`src/rtl/prio_pkg.sv`:
```
// Shared types and encodings for the priority-encoder arbiter.
package prio_pkg;

    // Arbiter FSM states
    typedef enum logic {
        IDLE  = 1'b0,
        GRANT = 1'b1
    } state_t;

    // Values of the mode input
    localparam logic MODE_FIXED = 1'b0;
    localparam logic MODE_RR    = 1'b1;

endpackage

```
`src/rtl/prio_pick.sv`:
```
// Combinational winner search: the first set request found walking downward
// from start, wrapping from index 0 back to N-1.
module prio_pick #(
    parameter int N = 8,
    parameter int W = $clog2(N)
) (
    input  logic [N-1:0] req,
    input  logic [W-1:0] start,
    output logic [W-1:0] idx,
    output logic         found
);

    int           c;
    logic [W-1:0] cand;

    // Scan from the farthest candidate to the nearest so the nearest set bit wins
    always_comb begin
        idx   = '0;
        found = 1'b0;
        c     = 0;
        cand  = '0;
        for (int i = N - 1; i >= 0; i--) begin
            c = int'(start) - i;
            if (c < 0) begin
                c = c + N;
            end
            cand = W'(c);
            if (req[cand]) begin
                idx   = cand;
                found = 1'b1;
            end
        end
    end

endmodule

```
`src/rtl/prio_enc_arb.sv`:
```
// Priority-encoder arbiter with fixed-priority and round-robin modes and a
// valid/ready handshake on the registered grant.
module prio_enc_arb #(
    parameter int N = 8,
    parameter int W = $clog2(N)
) (
    input  logic         clk,
    input  logic         rst,
    input  logic         en,
    input  logic         mode,
    input  logic [N-1:0] din,
    input  logic         ready,
    output logic [W-1:0] dout,
    output logic         valid,
    output logic [N-1:0] onehot
);
    import prio_pkg::*;

    localparam logic [W-1:0] LAST = W'(N - 1);

    state_t       state_q, state_d;
    logic [W-1:0] dout_q;
    logic [N-1:0] onehot_q;
    logic [W-1:0] ptr_q;
    logic         mode_q;

    logic [W-1:0] start;
    logic [W-1:0] pick_idx;
    logic         pick_found;
    logic [N-1:0] pick_vec;
    logic         take;
    logic         hs;
    logic         abort;

    // Fixed priority always searches from the top index
    assign start = (mode == MODE_RR) ? ptr_q : LAST;

    prio_pick #(
        .N(N),
        .W(W)
    ) u_pick (
        .req  (din),
        .start(start),
        .idx  (pick_idx),
        .found(pick_found)
    );

    // Event decode; an abort (en low) overrides a same-cycle ready
    always_comb begin
        take     = (state_q == IDLE) && en && pick_found;
        hs       = (state_q == GRANT) && en && ready;
        abort    = (state_q == GRANT) && !en;
        pick_vec = '0;
        pick_vec[pick_idx] = 1'b1;
    end

    // State register
    always_ff @(posedge clk or posedge rst) begin
        if (rst) begin
            state_q <= IDLE;
        end else begin
            state_q <= state_d;
        end
    end

    // Next-state logic
    always_comb begin
        state_d = state_q;
        case (state_q)
            IDLE:    if (take) state_d = GRANT;
            GRANT:   if (!en || ready) state_d = IDLE;
            default: state_d = IDLE;
        endcase
    end

    // Grant data, latched mode and round-robin pointer
    always_ff @(posedge clk or posedge rst) begin
        if (rst) begin
            dout_q   <= '0;
            onehot_q <= '0;
            ptr_q    <= LAST;
            mode_q   <= MODE_FIXED;
        end else begin
            if (take) begin
                dout_q   <= pick_idx;
                onehot_q <= pick_vec;
                mode_q   <= mode;
            end else if (hs || abort) begin
                onehot_q <= '0;
            end
            // Mode latched at grant time decides whether the pointer advances
            if (hs && (mode_q == MODE_RR)) begin
                ptr_q <= (dout_q == '0) ? LAST : dout_q - W'(1);
            end
        end
    end

    // Outputs straight from flops
    always_comb begin
        valid  = (state_q == GRANT);
        dout   = dout_q;
        onehot = onehot_q;
    end

endmodule

```
`config.mk`:
```
export PLATFORM = ihp-sg13g2
export DESIGN_NAME = prio_enc_arb
export DESIGN_NICKNAME = d
export VERILOG_FILES = /design/src/rtl/prio_pkg.sv /design/src/rtl/prio_pick.sv /design/src/rtl/prio_enc_arb.sv
export SDC_FILE = /design/constraint.sdc
export NUM_CORES = 1
export LEC_CHECK = 0
export BUFFER_PORTS_ARGS = -buffer_cell sg13g2_buf_2
export CAP_MARGIN = 20
export CORE_MARGIN = 24
export CORE_UTILIZATION = 55
export CTS_CLUSTER_SIZE = 5
export DETAILED_ROUTE_END_ITERATION = 16
export MAX_ROUTING_LAYER = Metal4
export PLACE_DENSITY = 0.76
export SKIP_CTS_REPAIR_TIMING = 1
export SLEW_MARGIN = 20
export SYNTH_ARGS = -nofsm -noshare
export SYNTH_HDL_FRONTEND = slang
export SYNTH_SLANG_ARGS = --single-unit
```
`constraint.sdc`:
```
create_clock -name clk -period 2.5 [get_ports clk]
set_input_delay 0 -clock clk [delete_from_list [all_inputs] [get_ports clk]]
set_output_delay 0 -clock clk [all_outputs]
set_load 0.05 [all_outputs]
```
==> metrics.md, run 1 <==
| Metric | Value |
|---|---|
| Antenna Cells | 0 |
| DR DRC count | 0 |
| Cell taking the most area after synthesis | dfrbpq_1 |
| CP delay by family, top | compound AO/OA/AOI/OAI gates |
| Crit path arrival time | around 2300 ps |
| DR iter-0 viols | 190 |
| Area growth syn-to-layout | 7.57% |
| Peak VDD IR | 0.00397 V |
| Setup WS post-layout | 297 ps |
| Status | completed |
| Die Area | around 15000 um2 |
| Buffer depth of the longest clock path | 2 |
| Clock Root Buffer | buf_4 |
| Synth warn | 1 |
| Design area | approximately 3400 um2 |
| Vias in the first global route | between 1500 and 2000 |
| WP data required | about 2600 ps |
| Hpwl dp | around 5700 um |
| CP Launch Type | flop |
| Number of synthesized register bits | 16 |
| Worst-skew pair later-pin latency | roughly 180 ps |
| RR Endpoint | onehot[4]$_DFFE_PP0P_ |
| GRT Overall Usage | roughly 8.9% |
| Tmin final | between 2000 and 2500 ps |
| CORE AREA | about 5400 um2 |
| Clock Skew | 5.27 ps |
| Crit path depth | 10 |
| Pin count of the biggest net entering global routing | 9 |
| Final layout net count | roughly 280 |
| Max-fanout violation count | 0 |
| Crit path buf inv count | 3 |
| I/O pins | 25 |
| Total gr overflow | 0 |
| Routed len/inst | between 20 and 30 um |
| CP endpoint kind | flop |
| Global-route wire length before repair | 11400 um |
| Sum Neg Setup Slack | 0 ps |
| Initial antenna violation count | 0 |
| Site Rows | 19 |
| H-tree levels | 2 |
| Metal4 WL post-DR | 419 um |
| Hold depth | 3 |
| Hold slack | about 13 ps |
| FF+latch area | 784 um2 |
| Max Cap Viol | 0 |
| Peak Freq | around 450 MHz |
| Filler Cell Count | roughly 310 |
| Hold Violations, Final | 0 |
| WHS Endpoint | valid$_DFF_PP0_ |
| Synthesized area per cell | 13.7 um2 |
| N_taps | 0 |
| Sequential share of the synthesized area | about a quarter |
| Top cells by area, synth | dfrbpq_1, o21ai_1, mux2_1 |
| Cells after Synth | approximately 230 |
| Routed length on Metal3 | between 2000 and 3000 um |
| Worst setup path class | flop to flop |
| Worst-path clk slew | 40 ps |
| Detail Route Antenna Nets | 0 |
| Slew Viols, Final | 0 |
| R2R depth | 10 |
| Leak pwr | roughly 140 nW |
| Slew @ Worst Pin | 417 ps |
| DRT Wirelength | between 7000 and 8000 um |
| Cell area power density | about 500 nW/um2 |
| DR vias/cell | about 7.0 |
| Mapped Area | about 3200 um2 |
| Metal2 wire length | between 3000 and 4000 um |
| Area of placed instances | between 3000 and 4000 um2 |
| RSZ-0062 raised after global routing | false |
| Post-synth cell types | 37 |
| PortBufs | 24 |
| Primary FF master, synth | dfrbpq_1 |
| Slew HR | a little over four fifths |
| Most used cell, CP | a221oi_1 |
| Clock Sinks | 16 |
| Setup Slack @ Placement | about 330 ps |
| Layout cell share with drive strength beyond 1 | about 14% |
| Hold_sp | en |
| Worst path cell trace | buf_2, buf_1, mux2_2, inv_2, a221oi_1, or4_1, nand4_1, a221oi_1, nand3b_1, o21ai_1 |
| CTS Buf Count | 5 |
| Reg-to-reg startpoint | ptr_q[1]$_DFFE_PP1P_ |
| Drt first pass iters | 4 |
| Global placer's final weighted congestion | ~0.6 |
| Max incr delay on CP | between 300 and 400 ps |
| Top cells by count, synth | o21ai_1, nand2_1, a21oi_1, dfrbpq_1 |
| Crit-path max FO | 8 |
| HP Class | input port to flop |
| CTS tree | built |
| Critical Path Slowest Stage Cell | a221oi_1 |
| Slack of the worst reg-to-reg path | around 300 ps |
| Vias after detailed routing | roughly 1900 |
| Die Height | roughly 120 um |
| Multi-input gate area | approximately 2200 um2 |
| Syn nets | around 240 |
| Die Wd | 124 um |
| Final worst path period share | approximately nine tenths |
| Share of the synthesized area in the top cell type | around 25% |
| Top-count cell post-synth | o21ai_1 |
| Setup violators final | 0 |
| Starting Density | 58.4% |
| Total power | 1.67 mW |
[where the power goes]
| part | internal (mW) | switching (mW) | total, mW |
|---|---|---|---|
| registers | 0.470 | 0.0536 | 0.523 |
| logic | 0.404 | 0.608 | 1.01 |
| clock network | 0.0732 | 0.0593 | 0.133 |
[area by class of cell]
type | instances | share of cell area, %
multi-input combinational | 194 | 63.3
sequential | 16 | 23.0
timing repair buffer | 39 | 9.92
clock buffer | 5 | 2.13
inverter | 10 | 1.65
[placed cells by master, fill, tap and decap left out, types with 2 or more instances in the layout]
cell type	synthesis	routed
inv_1	9	9
nand3b_1	4	4
nor2_1	12	12
a21o_1	6	6
or4_1	2	2
buf_4	2	5
nand3_1	7	7
nand4_1	8	8
and2_1	5	5
xor2_1	3	3
buf_1	3	13
buf_2	3	25
a21oi_1	16	16
o21ai_1	29	29
nand2b_1	7	7
a22oi_1	2	2
or2_1	12	12
nor4_1	2	2
nor3_1	10	10
dfrbpq_1	16	16
nor2b_1	7	7
and4_1	4	4
and3_1	4	4
mux2_1	12	12
or3_1	4	4
nand2_1	21	21
mux4_1	5	5
nand2_2	2	2
a221oi_1	5	5
[kinds of logic (layout without fill, tap and decap cells)]
logic type	after synthesis	after routing	synth area share, %
flops	16	16	24.8
mux	18	18	13.5
simple gates	115	115	34.8
buf+inv	21	54	7.17
xor+xnor	3	3	1.38
compound gates	58	58	18.3
[per-stage QoR]
step,utilization (%),cells
after floorplan,-,231
after global placement,61.2,258
after detailed placement,61.2,258
after CTS,62.6,263
after global routing,62.9,264
final,62.9,264
[registers in the layout, summed over array words and instances, names as in the netlist]
| name | cells |
|---|---|
| valid | 1 |
| mode_q | 1 |
| dout | 3 |
| onehot | 8 |
| ptr_q | 3 |
[worst max-delay path by stage]
stage                          from  slack (ps)                    end
6_report       ptr_q[1]$_DFFE_PP1P_         300  onehot[4]$_DFFE_PP0P_
5_1_grt        ptr_q[1]$_DFFE_PP1P_         110  onehot[1]$_DFFE_PP0P_
4_1_cts        ptr_q[1]$_DFFE_PP1P_         300  onehot[4]$_DFFE_PP0P_
3_5_place_dp   ptr_q[1]$_DFFE_PP1P_         330  onehot[1]$_DFFE_PP0P_
3_3_place_gp   ptr_q[1]$_DFFE_PP1P_         320  onehot[1]$_DFFE_PP0P_
2_1_floorplan  ptr_q[1]$_DFFE_PP1P_         820  onehot[4]$_DFFE_PP0P_
[worst min-delay path, stage by stage]
cell and delay [ps]:
buf_2 70, nand2_1 40, o21ai_1 50
[layer usage]
layer / vias up / part of all wire, % / track usage, %
Metal1: 926 / - / -
Metal2: 834 / 52 / 17.2
Metal3: 93 / 42 / 9.10
Metal4: 0 / 6.0 / 0.150
Metal5: - / 0 / -
No activity file was read; power rests on OpenSTA's default activity.
==> run 2, diff against run 1 <==
SYNTH_HIERARCHICAL = 1   (was unset)
==> metrics.md, run 2 <==
| Metric | Value |
|---|---|
| Worst setup path class | flop to flop |
| I/O pins | 25 (unchanged) |
| Slew Viols, Final | 0 (unchanged) |
| CTS tree | built |
| PortBufs | 24 (unchanged) |
| R2R depth | 12 (+2) |
| Crit-path max FO | 8 (unchanged) |
| RR Endpoint | onehot[5]$_DFFE_PP0P_ |
| Sum Neg Setup Slack | 0 ps (unchanged) |
| Pin count of the biggest net entering global routing | 9 (unchanged) |
| Mux cell area share after synthesis | 18.9% (+5.4 points) |
| Clock Sinks | 16 (unchanged) |
| Max FFs per register | 8 (unchanged) |
| Slack of the worst reg-to-reg path | 270 ps (-20 ps) |
| Cell taking the most area after synthesis | dfrbpq_1 |
| CP endpoint kind | flop |
| Antenna Cells | 0 (unchanged) |
| Share of the synthesized area in the top cell type | 24.7% (-0.069 points) |
| Synthesized area per cell | 15.2 um2 (+11%) |
| Cell area power density | 437 nW/um2 (-11%) |
| Cells after Synth | 209 (-9.5%) |
| CP Capture Point | onehot[5]$_DFFE_PP0P_ |
| HP Class | input port to flop |
| Global-route wire length before repair | 10100 um (-11%) |
| Routed len/inst | 25.5 um (-4.1%) |
| Final layout net count | 260 (-6.8%) |
| Peak Freq | 449 MHz (-1.1%) |
| Sequential share of the synthesized area | 24.7% (-0.069 points) |
| Post-synth cell types | 33 (-11%) |
| Worst-skew pair later-pin latency | 180 ps (about the same) |
| Top cells by area, synth | dfrbpq_1, mux4_1, mux2_1 |
| Hold Violations, Final | 0 (unchanged) |
| Max-fanout violation count | 0 (unchanged) |
| Leak pwr | 147 nW (+6.9%) |
| DR DRC count | 0 (unchanged) |
| Max Cap Viol | 0 (unchanged) |
| Die Height | 124 um (about the same) |
| Die Area | 15400 um2 (+0.17%) |
| Top-count cell post-synth | o21ai_1 |
| Hold depth | 3 (unchanged) |
| Setup violators final | 0 (unchanged) |
| Layout cell share with drive strength beyond 1 | 12.7% (-1.7 points) |
| Site Rows | 19 (unchanged) |
| Area growth syn-to-layout | 4.75% |
| WP data required | 2570 ps (+20 ps) |
| Most common cell after layout, fill and taps aside | buf_1 |
| Complex-gate fraction of the synthesized area | 18.6% (+0.34 points) |
| CP Launch Type | flop |
| Syn nets | 222 (-9.0%) |
| Mapped Area | 3170 um2 (+0.29%) |
| Hpwl dp | 5030 um (-12%) |
| Starting Density | 58.2% (-0.20 points) |
| H-tree levels | 2 (unchanged) |
| Total power | 1.45 mW (-13%) |
| Slew @ Worst Pin | 355 ps (-62.1 ps) |
| Slew HR | 85.8% (+2.5 points) |
| Worst-path clk slew | 40 ps (about the same) |
| Vias in the first global route | 1736 (-2.6%) |
| Crit path arrival time | 2290 ps (+40 ps) |
| Filler Cell Count | 316 (+1.3%) |
| Detail Route Antenna Nets | 0 (unchanged) |
| Final worst path period share | 89.1% (+0.97 points) |
| Final Util | 61.0% (-1.9 points) |
| DRT Wirelength | 6250 um (-11%) |
| Buffer depth of the longest clock path | 2 (unchanged) |
| RSZ-0062 raised after global routing | false |
| GRT Overall Usage | 7.66% (-1.2 points) |
| Clock Root Buffer | buf_4 |
| Tmin final | 2230 ps (+24.2 ps) |
| Initial antenna violation count | 0 (unchanged) |
| Global placer's final weighted congestion | 0.581 (-1.6%) |
| DR iter-0 viols | 121 (-36%) |
| Hold_sp | ready |
| Synth warn | 4 (+3) |
| Primary FF master, synth | dfrbpq_1 |
| Die Wd | 124 um (about the same) |
| Vias after detailed routing | 1693 (-8.6%) |
| Top cells by count, synth | o21ai_1, dfrbpq_1, nand2_1 |
| Critical path origin | ptr_q[0]$_DFFE_PP1P_ |
| Reg-to-reg startpoint | ptr_q[0]$_DFFE_PP1P_ |
| Drt first pass iters | 4 (unchanged) |
| Post-synthesis xor/xnor area fraction | 2.29% (+0.91 points) |
| Largest family of logic cells by synthesized area | simple AND/OR/NAND/NOR gates |
| Simple-gate share of the synthesized area | 22.5% (-12 points) |
| Total gr overflow | 0 (unchanged) |
| DR vias/cell | 6.91 (-1.5%) |
| N_taps | 0 (unchanged) |
| CORE AREA | 5450 um2 (+0.64%) |
| Clock Skew | 4.20 ps (-1.08 ps) |
| Most frequent cells in the layout | buf_1, buf_2, o21ai_1 |
| CTS Buf Count | 5 (unchanged) |
| Number of synthesized register bits | 16 (unchanged) |
| Status | completed |
| Peak VDD IR | 0.00358 V (-9.7%) |
## run 2: final cells by class
type,instances,area (um2),share of cell area [%]
clock buffers,5,72.6,2.18
inverters,13,70.8,2.13
multi-input cells,161,1980,59.6
flip-flops and latches,16,784,23.6
repair buffers,50,415,12.5
## run 2: worst min path at each step
stage,to
global placement,valid$_DFF_PP0_
CTS,valid$_DFF_PP0_
finish,valid$_DFF_PP0_
detailed placement,valid$_DFF_PP0_
floorplan,valid$_DFF_PP0_
global route,valid$_DFF_PP0_
## run 2: stage by stage
step | hold WS [ps] | worst slack [ps] | instance area (um2) | instances
after floorplan | 79.4 | 810 | 3170 | 209
after global placement | 178 | 306 | 3230 | 239
after detailed placement | 182 | 308 | 3230 | 239
after CTS | -11.0 | 296 | 3310 | 244
after global routing | 35.4 | 75.5 | 3320 | 245
final | 38.7 | 273 | 3320 | 245
## run 2: kinds of logic (layout without fill, tap and decap cells)
kind of cell	after synthesis	in the layout
simple gates	79	79
mux	22	22
xor+xnor	5	5
flops	16	16
compound gates	55	55
buf+inv	32	68
## run 2: routing by layer
layer	global-route usage [%]	routed length (um)	vias to the layer above
Metal5	-	0	-
Metal4	0.299	230	0
Metal3	8.87	2790	49
Metal2	13.4	3230	784
Metal1	-	-	860
## run 2: critical path, cell delays in order, from the launching register on
cell	delay, ps
dfrbpq_1	190
nand2_1	250
buf_1	180
buf_1	150
nand2b_1	140
o21ai_1	110
a221oi_1	100
a221oi_1	160
nor3_1	80
o21ai_1	260
inv_1	180
nor4_1	190
a21o_1	110
## run 2: power by group
part / switching (mW) / internal, mW / total, mW
Clock: 0.0595 / 0.0732 / 0.133
Sequential: 0.0349 / 0.463 / 0.498
Combinational: 0.487 / 0.334 / 0.822
